File: src/rtl/hier_tree_node.sv
`default_nettype none
// ============================================================================
// Module      : hier_tree_node
// Description : N-way node of the hierarchy tree. Merges NUM_CHILDREN child
//               valid/ready streams into one upstream stream through a
//               round-robin arbiter and a single registered output entry.
//               up_id tags the child slot that supplied up_data.
//               Optional per-child grant counters are built when the macro
//               HIER_NODE_STATS_EN is defined (adds stat_sel/stat_count).
// Revision    : 1.0 - initial release
// ============================================================================
module hier_tree_node #(
    parameter int NUM_CHILDREN = 5,
    parameter int DATA_W       = 8,
    parameter int CNT_W        = 16,
    localparam int ID_W        = $clog2(NUM_CHILDREN)
) (
    input  logic                           clk,
    input  logic                           rst,
    input  logic [NUM_CHILDREN-1:0]        child_valid,
    input  logic [NUM_CHILDREN*DATA_W-1:0] child_data,
    output logic [NUM_CHILDREN-1:0]        child_ready,
    output logic                           up_valid,
    output logic [DATA_W-1:0]              up_data,
    output logic [ID_W-1:0]                up_id,
    input  logic                           up_ready,
    output logic                           busy
`ifdef HIER_NODE_STATS_EN
    ,
    input  logic [ID_W-1:0]                stat_sel,
    output logic [CNT_W-1:0]               stat_count
`endif
);

    localparam logic [ID_W:0]   c_n_ext = (ID_W+1)'(NUM_CHILDREN);
    localparam logic [ID_W-1:0] c_last  = ID_W'(NUM_CHILDREN-1);

    logic                    r_up_valid;
    logic [DATA_W-1:0]       r_up_data;
    logic [ID_W-1:0]         r_up_id;
    logic [ID_W-1:0]         r_ptr;

    logic                    w_accept;
    logic                    w_any;
    logic                    w_take;
    logic [ID_W-1:0]         w_win;
    logic [ID_W:0]           w_sum;
    logic [NUM_CHILDREN-1:0] w_grant;
    logic [ID_W-1:0]         w_ptr_next;
    logic [DATA_W-1:0]       w_child_data [NUM_CHILDREN];

    // Slice the flat child payload bus into one word per child slot.
    for (genvar g = 0; g < NUM_CHILDREN; g++) begin : g_unpack
        assign w_child_data[g] = child_data[g*DATA_W +: DATA_W];
    end

    // Entry can take a new item when empty or draining this cycle; reset
    // blocks acceptance so nothing is granted while rst is high.
    assign w_accept = (!r_up_valid || up_ready) && !rst;

    // Round-robin scan starting at r_ptr; scanning offsets from the top down
    // leaves the smallest offset (first valid child after ptr) as the winner.
    always_comb begin
        w_any = 1'b0;
        w_win = '0;
        w_sum = '0;
        for (int k = NUM_CHILDREN-1; k >= 0; k--) begin
            w_sum = {1'b0, r_ptr} + (ID_W+1)'(k);
            if (w_sum >= c_n_ext) begin
                w_sum = w_sum - c_n_ext;
            end
            if (child_valid[w_sum[ID_W-1:0]]) begin
                w_any = 1'b1;
                w_win = w_sum[ID_W-1:0];
            end
        end
    end

    assign w_grant     = w_any ? (NUM_CHILDREN'(1) << w_win) : '0;
    assign child_ready = w_grant & {NUM_CHILDREN{w_accept}};
    assign w_take      = w_accept && w_any;
    assign w_ptr_next  = (w_win == c_last) ? '0 : w_win + ID_W'(1);

    // Output entry: load on a child transfer (replacing in place if the
    // parent drains simultaneously), clear on a drain with no refill.
    always_ff @(posedge clk) begin
        if (rst) begin
            r_up_valid <= 1'b0;
            r_up_data  <= '0;
            r_up_id    <= '0;
            r_ptr      <= '0;
        end else if (w_take) begin
            r_up_valid <= 1'b1;
            r_up_data  <= w_child_data[w_win];
            r_up_id    <= w_win;
            r_ptr      <= w_ptr_next;
        end else if (r_up_valid && up_ready) begin
            r_up_valid <= 1'b0;
        end
    end

    assign up_valid = r_up_valid;
    assign up_data  = r_up_data;
    assign up_id    = r_up_id;
    assign busy     = (|child_valid) || r_up_valid;

`ifdef HIER_NODE_STATS_EN
    logic [CNT_W-1:0] w_cnt [NUM_CHILDREN];

    for (genvar g = 0; g < NUM_CHILDREN; g++) begin : g_stat
        logic [CNT_W-1:0] r_cnt;

        // Saturating count of transfers accepted from this child.
        always_ff @(posedge clk) begin
            if (rst) begin
                r_cnt <= '0;
            end else if (child_valid[g] && child_ready[g] && (r_cnt != '1)) begin
                r_cnt <= r_cnt + CNT_W'(1);
            end
        end

        assign w_cnt[g] = r_cnt;
    end

    // Selects beyond the last child slot read as zero.
    assign stat_count = ({1'b0, stat_sel} < c_n_ext) ? w_cnt[stat_sel] : '0;
`endif

endmodule
`default_nettype wire
File: config.mk
export PLATFORM = asap7
export DESIGN_NAME = hier_tree_node
export DESIGN_NICKNAME = d
export VERILOG_FILES = /design/src/rtl/hier_tree_node.sv
export SDC_FILE = /design/constraint.sdc
export NUM_CORES = 1
export LEC_CHECK = 0
export ABC_AREA = 1
export ABC_CLOCK_PERIOD_IN_PS = 821
export CAP_MARGIN = 5
export CORE_MARGIN = 1.5
export CORE_UTILIZATION = 53
export CORNER = WC
export DETAILED_ROUTE_END_ITERATION = 12
export DONT_BUFFER_PORTS = 1
export PLACE_DENSITY = 0.71
export SLEW_MARGIN = 0
export SYNTH_ARGS = -nofsm -noshare
export SYNTH_HDL_FRONTEND = slang
export SYNTH_SLANG_ARGS = --single-unit
File: constraint.sdc
# times in ps, capacitances in fF
create_clock -name clk -period 821 [get_ports clk]
set_input_delay 41.05 -clock clk [delete_from_list [all_inputs] [get_ports clk]]
set_output_delay 41.05 -clock clk [all_outputs]
set_load 2 [all_outputs]
# After elaboration in Yosys (flattened, before gate mapping)
# Index checks and enable logic that the tools add are counted.
[classes] n_addsub=10 magnitude_cmp=11 eq_ne=1 n_shift=1 mux=32 bitwise=2 reduce_logical=9
[ops] operator="3-bit 2-to-1 mux" n=11
[ops] operator="8-bit binary-select mux with 3-bit select" n=1
[ops] operator="3-bit by 4-bit < comparator with 1-bit output, second input constant" n=5
[ops] operator="4-bit by 3-bit greater-or-equal comparator with 1-bit output, second input constant" n=4
[ops] operator="8-bit 2-to-1 mux" n=2
[ops] operator="1-bit binary-select mux with 3-bit select" n=5
[ops] operator="3-bit subtractor, second input constant" n=5
[ops] operator="1-bit 2-to-1 mux" n=12
[ops] operator="3-bit by 2-bit adder with 4-bit output, second input constant" n=2
[ops] operator="5-bit AND" n=1
[ops] operator="5-bit 2-to-1 mux" n=1
[ops] operator="5-bit OR reduction" n=1
[ops] operator="1-bit by 3-bit << shifter with 5-bit output, first input constant" n=1
[ops] operator="3-bit by 1-bit adder with 4-bit output, second input constant" n=1
[ops] operator="3-bit by 3-bit adder with 4-bit output, second input constant" n=1
[ops] operator="4-bit greater-or-equal comparator, second input constant" n=1
[ops] operator="3-bit NOT with 4-bit output" n=1
[ops] operator="3-bit by 1-bit adder with 3-bit output, second input constant" n=1
[ops] operator="3-bit equality test, second input constant" n=1
[ops] operator="3-bit greater-or-equal comparator, second input constant" n=1
[ops] operator="1-bit logical AND" n=3
[ops] operator="1-bit logical NOT" n=2
[ops] operator="1-bit logical OR" n=2
[ops] operator="2-bit nonzero test" n=1
[word_totals] ff_bits=15 output_inout_bits=18 elab_cells=70

# Longest topological paths before layout
# Gate-level depths: netlist of run 1.
[depth] word_depth=14 ltp_mapped=18 mapped_depth_nobuf=16

# Least setup slack after synthesis of run 1
# Ideal clock, no wire load.
[synth_path] kind="flip-flop to flip-flop" start="reg r_ptr[0]" end="reg r_ptr[1]" t_arrival_ps=570.6 path_slack_ps=220.6 path_stages_with_launch=15 path_buffers=2 period_less_slack_ps=600.4 cell_sequence="DFFHQNx1 BUFx12f XNOR2x2 NOR2x2 OAI21x1 AOI21x1 OAI21x1 AND2x4 INVx2 AOI21x1 AOI21x1 BUFx6f NOR2x1 OR3x1 AOI21x1"
[synth_between] elab_chain_cells=12 word_cells_on_any_way=43
[synth_rtl] element="start, declared" line="41" text="logic [ID_W-1:0] r_ptr;"
[synth_rtl] element="start signal, assigned" line="96" text="r_ptr <= w_ptr_next;"
[synth_rtl] element="3-bit by 3-bit adder with 4-bit output" line="68" text="w_sum = {1'b0, r_ptr} + (ID_W+1)'(k);"
[synth_rtl] element="4-bit by 3-bit greater-or-equal comparator with 1-bit output or 3-bit subtractor (tied branches)" line="69, 70"
[synth_rtl] element="3-bit 2-to-1 mux" line="69" text="if (w_sum >= c_n_ext) begin"
[synth_rtl] element="1-bit binary-select mux with 3-bit select" line="72" text="if (child_valid[w_sum[ID_W-1:0]]) begin"
[synth_rtl] element="1-bit 2-to-1 mux (not written as such)" line="72"
[synth_rtl] element="3-bit 2-to-1 mux (5 in series)" line="72"
[synth_rtl] element="3-bit by 1-bit adder with 3-bit output or 3-bit equality test (tied branches)" line="82" text="assign w_ptr_next = (w_win == c_last) ? '0 : w_win + ID_W'(1);"
[synth_rtl] element="3-bit 2-to-1 mux" line="82"
# Parallel ways exist; a longest one is shown, timed or not. The select of a mux whose other input is x is not followed.
# A chain may end at the register's enable or synchronous reset.

# Final worst setup path of run 1
[layout_path] start="reg r_ptr[2]" end="out child_ready[0]"
[layout_between] elab_chain_cells=13 word_cells_on_any_way=42
[layout_rtl] element="3-bit by 3-bit adder with 4-bit output" line="68"
[layout_rtl] element="4-bit by 3-bit greater-or-equal comparator with 1-bit output or 3-bit subtractor (tied branches)" line="69, 70"
[layout_rtl] element="3-bit 2-to-1 mux" line="69"
[layout_rtl] element="1-bit binary-select mux with 3-bit select" line="72"
[layout_rtl] element="1-bit 2-to-1 mux (not written as such)" line="72"
[layout_rtl] element="3-bit 2-to-1 mux (5 in series)" line="72"
[layout_rtl] element="1-bit by 3-bit << shifter with 5-bit output" line="79" text="assign w_grant = w_any ? (NUM_CHILDREN'(1) << w_win) : '0;"
[layout_rtl] element="5-bit 2-to-1 mux (*)" line="79"
[layout_rtl] element="5-bit AND (*)" line="80" text="assign child_ready = w_grant & {NUM_CHILDREN{w_accept}};"
[layout_rtl] element="end, declared" line="22" text="output logic [NUM_CHILDREN-1:0] child_ready,"
# Every way passes the cells marked *; elsewhere a longest branch is shown, timed or not. The select of a mux whose other input is x is not followed.

==> reports/qor.yml, run 1 <==
worst_setup_path:
  startpoint_type: "register"
  cp-end-kind: "output pin"
  crit_type: "reg -> out"
  cp_max_fo: 20
  regToRegStartpoint: "r_ptr[2]"
  r2r_setup_slack_ps: 90
  arrival_ps: 744
  r2r_end: "up_data[7]"
  cp.required_ps: 780
  worstRegToRegCells: 13
die:
  row_count: 30
  core_sq_um: 66.48
  io_pins: 66
  dieArea_sq_um: 126.1
  start_util_pct: 54.01
  die_x_microns: 11.23
  die_h_microns: 11.23
sta:
  setup-violations-final: 0
  fin_setup_tns_ps: 0
  maxSlewViolCount: 0
  max_freq_ghz: 1.274
  fin_crit_ps: 784.8
  rsz0062_at_grt: "false"
  period_share_pct: 95.59
  relSlewSlack_pct: 44.15
  worstMarginPinSlew_ps: 178.7
  final_hold_viol_count: 0
  clock_skew_ps: 4.023
  whs_ps: 0.5977
global_route:
  grt_util_m3_pct: 13.86
  grt_pass1_wl_mm: 1.179
  grt_overflow: 0
  grt_pass1_vias: 2467
  m4_usage_pct: 2.537
  grtUsageTotal_pct: 7.156
  m2_usage_pct: 16.86
  grt_max_degree: 21
  grt_busiest_layer: "M2"
drt:
  first_iter_violations: 33
  wl_microns: 724
  antenna_left: 0
  dr_total_vias: 2612
  vias_per_cell: 6.481
  route.detailed.drc: 0
  wire_per_inst_microns: 1.797
  drtPass1Iterations: 2
min_path:
  min-delay-start: "child_data[34]"
  worstHoldPathCells: 4
  min_to: "up_data[2]"
  hold_path.class: "in -> reg"
final_layout:
  nFillCells: 379
  final_area_sq_um: 36.73
  regArea_sq_um: 4.389
  area.growth.synth_to_final_pct: 2.272
  multi_input_area_sq_um: 25.31
  diodes: 0
  final_core_util_pct: 55.24
  drive_gt1_share_pct: 15.74
  num-nets-final: 392
yosys:
  synth.distinct_cells: 33
  synthCells: 345
  synth-simple-area-share_pct: 33.82
  synth-seq-cells: 15
  synthAdderAreaFrac_pct: 0
  syn_nets: 393
  synth_comb_area_leader: "compound AO/OA/AOI/OAI gates"
  seq_area_frac_synth_pct: 12.18
  synth_area_sq_um: 35.91
  synth-compound-area-share_pct: 35.32
  synth_xor_area_share_pct: 1.340
  yosysWarningCount: 1
  postSynthAreaPerCell_sq_um: 0.1041
cts:
  cts_tree: "done"
  clock-sinks: 15
  cts-root-buf: "BUFx2"
  clockBufferDepth: 2
  cts_made_buffers: 3
  cts_max_level: 1
  clk_latency_ps: 63
  clk_pin_slew_ps: 42
pwr:
  p_leak_nw: 368.2
  power_per_cell_area_nw_per_um2: 8028
  power_mw: 0.2948
  ir_drop_v: 0.002226
placement:
  gp_congestion: 0.5778
  placed_cell_area_sq_um: 35.98
  portBuffers: 0
  dp_hpwl_microns: 622
status:
  outcome: "complete, no violations"
flow_run:
  drv_cap: 0
==> per-layer routing <==
| metal | wire [microns] | up-vias |
|---|---|---|
| M6 | 0 | 0 |
| M4 | 85 | 27 |
| M3 | 333 | 165 |
| M7 | 0 | - |
| M2 | 281 | 1343 |
| M1 | - | 1077 |
| M5 | 23 | 0 |
==> kinds of logic (layout without fill, tap and decap cells) <==
| kind of cell | count (synthesis) | count (layout) |
|---|---|---|
| and+or+nand+nor | 111 | 111 |
| DFF | 15 | 15 |
| xor gates and xnor gates | 3 | 3 |
| buffers and inverters | 106 | 104 |
| AOI/OAI and AO/OA | 110 | 110 |
==> worst max-delay path by stage <==
| stage | endpoint | startpoint | depth (start not counted) | slack, ps |
|---|---|---|---|---|
| CTS | child_ready[0] | r_ptr[1] | 11 | 33 |
| detailed placement | up_data[7] | r_ptr[1] | 13 | 93 |
| floorplan | r_ptr[1] | r_ptr[0] | 14 | 221 |
| global route | child_ready[0] | r_ptr[2] | 11 | 10 |
| global placement | r_ptr[0] | r_ptr[1] | 12 | 96 |
| finish | child_ready[0] | r_ptr[2] | 11 | 36 |
==> cells in the mapped netlist <==
cell type,instances,area share [%]
INVx1,79,9.6
AOI21x1,49,16
OAI21x1,42,14
NAND2x1,33,8.0
NOR2x1,23,5.6
NOR3x1,16,7.1
DFFHQNx1,15,12
AO21x1,9,2.2
BUFx2,8,1.6
BUFx6f,8,3.2
NAND3x1,8,3.6
AND2x2,7,1.7
AND3x1,7,1.7
NAND2x2,7,2.8
OA21x2,5,1.4
INVx2,4,0.65
NOR2x2,3,1.2
AOI211x1,2,0.97
INVx3,2,0.41
INVx4,2,0.49
OR3x1,2,0.49
OR4x1,2,0.57
XOR2x2,2,0.89
AND2x4,1,0.41
AND3x2,1,0.28
AO22x1,1,0.37
AOI22x1,1,0.41
BUFx12f,1,0.73
BUFx3,1,0.24
BUFx4f,1,0.32
OAI22x1,1,0.41
OR2x2,1,0.24
XNOR2x2,1,0.45
==> power by group <==
group          total (mW)  switching [mW]  internal, mW
Combinational       0.253           0.167        0.0858
Sequential         0.0323         0.00622        0.0261
Clock             0.00922         0.00536       0.00385
==> critical path, stage by stage (launching register included) <==
cell and delay, ps:
DFFHQNx1 151, INVx3 54, OAI21x1 46, AO21x1 67, AO21x1 40, AOI21x1 30, INVx1 25, NAND2x1 15
OR4x1 76, NAND2x2 83, INVx1 41, AND3x1 42
==> area by class of cell <==
class | instances | area share, %
Sequential cell | 15 | 11.95
Clock buffer | 4 | 0.7940
Multi-Input combinational cell | 224 | 68.92
Timing Repair Buffer | 13 | 2.660
Inverter | 87 | 10.92
Tap cell | 60 | 4.764
==> metrics by stage <==
stage          setup slack, ps  instances
2_1_floorplan            220.6        345
3_3_place_gp             96.34        393
3_5_place_dp             93.38        393
4_1_cts                  33.21        403
5_1_grt                  10.50        403
6_report                 36.19        403
==> placed cells by master, fill, tap and decap left out, types with 2 or more instances in the layout <==
cell and count:
INVx1 79, AOI21x1 49, OAI21x1 42, NAND2x1 33
NOR2x1 23, NOR3x1 16, BUFx2 15, DFFHQNx1 14
AO21x1 9, NAND3x1 8, NAND2x2 7, AND3x1 7
AND2x2 7, OA21x2 5, INVx2 4, NOR2x2 3
INVx4 2, INVx3 2, XOR2x2 2, OR4x1 2
AOI211x1 2, OR3x1 2, BUFx3 2
==> repair_timing <==
action / in CTS / in global routing
hold endpoints to repair: 11 / 0
setup buffers: 0 / 0
hold buffers: 6 / 0
resized for setup: 0 / 1
setup endpoints to repair: 0 / 1
==> state kept, by name, summed over array words and instances, names as in the netlist <==
signal / flops
up_valid: 1
r_ptr: 3
up_data: 8
up_id: 3
Power figures use the tool's default switching activity.
==> run 2: changes to the inputs <==
--- a/config.mk
+++ b/config.mk
@@ -11,6 +11,7 @@
 export CORE_MARGIN = 1.5
 export CORE_UTILIZATION = 53
 export CORNER = WC
+export CTS_BUF_LIST = BUFx8_ASAP7_75t_R
 export DETAILED_ROUTE_END_ITERATION = 12
 export DONT_BUFFER_PORTS = 1
 export PLACE_DENSITY = 0.71
==> run 2 against run 1 <==
  * Critical path depth stayed put
  * Count of clock-buffer cells in the layout is 1 lower
  * Clock skew is 2.1 ps lower
  * Via count is 0.61% lower
  * Critical endpoint unchanged
  * Combinational power hardly changed
  * Total power is 2.1% higher
  * Sequential power hardly changed
  * Largest cell class unchanged
  * Worst setup slack worse by 4.2 ps
  * Clock power is 71% higher
==> reports/qor.yml, run 2 (synthesis gave the netlist of run 1 again) <==
worst_setup_path:
  path_buf_inv: 3  # unchanged
  startpoint_type: "register"
  path_cells: "INVx4 -> NAND2x2 -> AO21x1 -> AO21x1 -> AOI21x1 -> INVx1 -> NAND2x1 -> OR4x1 -> NAND2x2 -> INVx1 -> AND3x1"
  cp_max_fo: 20  # unchanged
  crit_type: "reg -> out"
  arrival_ps: 748  # +4 ps
  path_delay_family: "simple AND/OR/NAND/NOR gates"
  cp.required_ps: 780  # about the same
  cp-end-kind: "output pin"
  max_stage_delay_ps: 153  # +2 ps
  slowest_stage: "DFFHQNx1"
sta:
  fin_crit_ps: 789.0  # +4.183 ps
  final_hold_viol_count: 0  # unchanged
  relSlewSlack_pct: 43.02  # -1.1 points
  maxSlewViolCount: 0  # unchanged
  max_freq_ghz: 1.267  # -0.53%
  rsz0062_at_grt: "false"
  whs_ps: 1.407  # +0.8098 ps
  setup-violations-final: 0  # unchanged
  clock_skew_ps: 1.923  # -2.100 ps
  fin_setup_tns_ps: 0  # unchanged
  worstMarginPinSlew_ps: 182.3  # +3.612 ps
  period_share_pct: 96.10  # +0.51 points
final_layout:
  drive_gt1_share_pct: 13.91  # -1.8 points
  layout_commonest_cell: "INVx1"
  final_core_util_pct: 55.09  # -0.15 points
  area.growth.synth_to_final_pct: 1.988
  largest_reg_flops: 8  # unchanged
  num-nets-final: 387  # -1.3%
  final_cell_mix: "INVx1 (80), AOI21x1 (49), OAI21x1 (42)"
  diodes: 0  # unchanged
die:
  row_count: 30  # unchanged
  dieArea_sq_um: 126.1  # unchanged
  die_h_microns: 11.23  # unchanged
  start_util_pct: 54.01  # unchanged
  io_pins: 66  # unchanged
  core_sq_um: 66.48  # unchanged
  die_x_microns: 11.23  # unchanged
cts:
  clk_pin_slew_ps: 20  # -22 ps
  cts_made_buffers: 3  # unchanged
  cts_max_level: 1  # unchanged
  cts_tree: "done"
  clock-sinks: 15  # unchanged
  clk_latency_ps: 62  # about the same
  cts_setup_buffers: 0  # unchanged
  cts-root-buf: "BUFx8"
  clockBufferDepth: 2  # unchanged
pwr:
  p_leak_nw: 369.5  # +0.34%
  ir_drop_v: 0.002237  # +0.50%
  power_per_cell_area_nw_per_um2: 8223  # +2.4%
global_route:
  grt_max_degree: 21  # unchanged
  grtUsageTotal_pct: 7.257  # +0.10 points
  grt_pass1_wl_mm: 1.178  # about the same
  grt_overflow: 0  # unchanged
  grt_pass1_vias: 2450  # -0.69%
drt:
  drtPass1Iterations: 2  # unchanged
  route.detailed.drc: 0  # unchanged
  vias_per_cell: 6.523  # +0.64%
  wl_microns: 727  # +0.41%
  dr_total_vias: 2596  # -0.61%
  wire_per_inst_microns: 1.827  # +1.7%
  first_iter_violations: 34  # +3.0%
  antenna_left: 0  # unchanged
placement:
  portBuffers: 0  # unchanged
  dp_hpwl_microns: 622  # unchanged
  gp_congestion: 0.5778  # unchanged
flow_run:
  drv_cap: 0  # unchanged
status:
  outcome: "complete, no violations"
min_path:
  hold_path.class: "in -> reg"
==> run 2: changes by cell type in the layout (fill, tap and decap cells not counted) <==
cell,before,now
BUFx2,15,6
DFFHQNx2,1,0
INVx1,79,80
BUFx8,0,3
DFFHQNx1,14,15
==> run 2: what timing repair did <==
| action | CTS | global route |
|---|---|---|
| resized for setup | 0 | 0 |
| hold buffers | 1 | 0 |
| endpoints found under the hold margin | 10 | 0 |
==> run 2: final timing paths <==
path	from	end	slack, ps	depth (start not counted)
min reg2reg	up_id[0]	up_id[0]	89	1
max reg2reg	r_ptr[1]	up_data[7]	79	13
max	r_ptr[1]	child_ready[0]	32	11
min	rst	up_valid	1	2
==> run 2: routing by layer <==
metal  track usage [%]  up-vias  routed length [microns]
M1                   -     1067                        -
M7                   0        -                        0
M2               16.77     1349                      282
M4               2.697       31                       83
M5               1.892        0                       26
M6                   0        0                        0
M3               13.88      149                      334
==> run 2: cell type report <==
type                       count  area [sq um]
tap                           60         1.750
clock inverter                 1       0.04374
multi-input combinational    224         25.31
inverter                      87         4.010
fill                         377         29.86
sequential                    15         4.374
timing repair buffer           8        0.6124
clock buffer                   3        0.5249
==> run 2: report_power, final <==
part           switching [mW]  internal (mW)
sequential            0.00621         0.0262
clock                 0.00593        0.00988
combinational           0.167         0.0857
total                   0.179          0.122
==> run 2: metrics by stage <==
stage | std cells | power, mW | setup WS, ps | instance area (sq um)
after CTS | 398 | 0.3021 | 41.67 | 36.63
after global routing | 398 | 0.3160 | 9.092 | 36.63
after detailed placement | 393 | 0.2857 | 93.38 | 35.98
final | 398 | 0.3012 | 32.00 | 36.63
after floorplan | 345 | 0.2797 | 220.6 | 35.91
after global placement | 393 | 0.2848 | 96.34 | 35.98
==> run 3: changes to the inputs <==
--- a/config.mk
+++ b/config.mk
@@ -8,13 +8,15 @@
 export ABC_AREA = 1
 export ABC_CLOCK_PERIOD_IN_PS = 821
 export CAP_MARGIN = 5
+export CELL_PAD_IN_SITES_DETAIL_PLACEMENT = 1
+export CELL_PAD_IN_SITES_GLOBAL_PLACEMENT = 2
 export CORE_MARGIN = 1.5
-export CORE_UTILIZATION = 53
+export CORE_UTILIZATION = 39
 export CORNER = WC
 export CTS_BUF_LIST = BUFx8_ASAP7_75t_R
 export DETAILED_ROUTE_END_ITERATION = 12
 export DONT_BUFFER_PORTS = 1
-export PLACE_DENSITY = 0.71
+export PLACE_DENSITY = 0.84
 export SLEW_MARGIN = 0
 export SYNTH_ARGS = -nofsm -noshare
 export SYNTH_HDL_FRONTEND = slang
==> run 3 against run 2 <==
  * Worst setup slack improved by 10 ps
  * Global-route usage fell by 1.1 points
  * Non-clock buffer count rose by 1
  * Total power rose by 0.40%
  * Clock power barely moved
  * Utilization fell by 14 points
  * Critical path depth did not move
  * Combinational power barely moved
  * Maximum frequency rose by 1.3%
  * Register-to-register slack improved by 9.9 ps
  * Count of clock-buffer cells in the layout did not move
  * Design area rose by 0.96%
  * Largest cell class unchanged
  * Largest power group unchanged
==> reports/qor.yml, run 3 (synthesis gave the netlist of run 1 again) <==
status:
  outcome: "complete, no violations"
sta:
  period_share_pct: 94.84  # -1.3 points
  final_hold_viol_count: 0  # unchanged
  setup-violations-final: 0  # unchanged
  rsz0062_at_grt: "false"
  max_freq_ghz: 1.284  # +1.3%
  fin_setup_tns_ps: 0  # unchanged
  fin_crit_ps: 778.6  # -10.36 ps
  relSlewSlack_pct: 26.06  # -17 points
  clock_skew_ps: 1.612  # -0.3103 ps
  worstMarginPinSlew_ps: 236.6  # +54.28 ps
  maxSlewViolCount: 0  # unchanged
global_route:
  grtUsageTotal_pct: 6.134  # -1.1 points
  grt_overflow: 0  # unchanged
  grt_pass1_wl_mm: 1.311  # +11%
  grt_max_degree: 22  # +4.8%
  grt_pass1_vias: 2625  # +7.1%
pwr:
  seqPwrFrac_pct: 10.4  # -0.4 points
  ir_drop_v: 0.001814  # -19%
  clkPwrFrac_pct: 5.2  # about the same
  intPower_mw: 0.1217  # about the same
  power_mw: 0.3024  # +0.40%
  power_per_cell_area_nw_per_um2: 8178  # -0.55%
  swShare_pct: 59.61  # +0.17 points
  p_leak_nw: 370.4  # +0.25%
  net-switching-power_mw: 0.1803  # +0.68%
  comb_power_share_pct: 84.4  # +0.4 points
die:
  die_h_microns: 12.60  # +12%
  die_x_microns: 12.60  # +12%
  io_pins: 66  # unchanged
  row_count: 35  # +17%
  dieArea_sq_um: 158.6  # +26%
  start_util_pct: 39.76  # -14 points
  core_sq_um: 90.32  # +36%
cts:
  cts_setup_buffers: 0  # unchanged
  cts_resized: 0  # unchanged
  clk_latency_ps: 61  # about the same
  cts_max_level: 1  # unchanged
  clock-sinks: 15  # unchanged
  clockBufferDepth: 2  # unchanged
  cts_made_buffers: 3  # unchanged
  cts-root-buf: "BUFx8"
  clk_pin_slew_ps: 20  # about the same
  cts_tree: "done"
drt:
  route.detailed.drc: 0  # unchanged
  vias_per_cell: 6.396  # -1.9%
  dr_total_vias: 2616  # +0.77%
  wire_per_inst_microns: 1.927  # +5.5%
  wl_microns: 788  # +8.4%
  first_iter_violations: 30  # -12%
  antenna_left: 0  # unchanged
  drtPass1Iterations: 4  # +2
placement:
  dp_hpwl_microns: 679.1  # +9.2%
  placed_cell_area_sq_um: 36.33  # +0.97%
  dp_cells: 404  # +2.8%
  portBuffers: 0  # unchanged
  gp_congestion: 0.5461  # -5.5%
worst_setup_path:
  path_cells: "INVx3 -> OAI21x1 -> AO21x1 -> AO21x1 -> AOI21x1 -> INVx1 -> NAND2x1 -> OR4x1 -> NAND2x2 -> INVx1 -> AND3x1"
  cp.required_ps: 780  # about the same
  slowest_stage: "DFFHQNx1"
  path_delay_family: "simple AND/OR/NAND/NOR gates"
  cp_max_fo: 21  # +5.0%
  crit_type: "reg -> out"
  startpoint_type: "register"
  cp-end-kind: "output pin"
  crit_path_start: "r_ptr[2]"
  max_stage_delay_ps: 146  # -6 ps
  regToRegStartpoint: "r_ptr[2]"
  path_buf_inv: 3  # unchanged
  arrival_ps: 738  # -10 ps
final_layout:
  num-nets-final: 388  # +0.26%
  area.growth.synth_to_final_pct: 2.963
  multi_input_area_sq_um: 25.31  # unchanged
  stdcell_count: 409  # +2.8%
  layout_commonest_cell: "INVx1"
  regArea_sq_um: 4.374  # unchanged
  nFillCells: 617  # +64%
  drive_gt1_share_pct: 14.16  # +0.25 points
  final_cell_mix: "INVx1 (80), AOI21x1 (49), OAI21x1 (42)"
  largest_reg_flops: 8  # unchanged
  diodes: 0  # unchanged
  final_area_sq_um: 36.97  # +0.96%
flow_run:
  drv_cap: 0  # unchanged
min_path:
  min-delay-start: "rst"
  hold_path.class: "in -> reg"
## run 3: changes by cell type in the layout (fill, tap and decap cells not counted), sizes merged
cell | before | now
BUF | 11 | 12
## run 3: final timing paths
kind                                       end  slack, ps  cells after the start
worst max-delay path            child_ready[0]         42                     11
worst max register to register      up_data[6]         89                     12
worst min register to register        up_id[0]         89                      1
worst min-delay path                  up_valid        0.9                      2
## run 3: stage by stage
step	util, %	setup slack (ps)	hold slack, ps
6_report	40.94	42.36	0.9132
5_1_grt	40.94	7.623	1.719
4_1_cts	40.94	39.70	0.7096
3_5_place_dp	40.23	90.72	35.75
3_3_place_gp	40.23	91.58	35.26
2_1_floorplan	-	220.6	63.91
## run 3: layer usage
layer  wire (microns)  GRT usage, %
M2                329         14.57
M3                353         11.80
M4                 76         2.063
M5                 28         1.339
M6                  0             0
M7                  0             0
## run 3: timing repair
action,in CTS,in global routing
hold buffers,1,0
endpoints found under the hold margin,10,0
endpoints found under the setup margin,0,0
## run 3: power by group through the flow
stage | logic, mW | clock network (mW) | registers [mW]
final | 0.255 | 0.0156 | 0.0315
after global routing | 0.271 | 0.0164 | 0.0318
after global placement | 0.256 | 0 | 0.0319
after floorplan | 0.251 | 0 | 0.0290
after CTS | 0.258 | 0.0158 | 0.0315
after detailed placement | 0.257 | 0 | 0.0321
## run 3: layout make-up
cell class                 count  area share (%)
inverter                      87           10.84
tap                           70           5.521
sequential                    15           11.83
timing repair buffer           9           1.814
clock inverter                 1          0.1183
multi-input combinational    224           68.45
clock buffer                   3           1.420
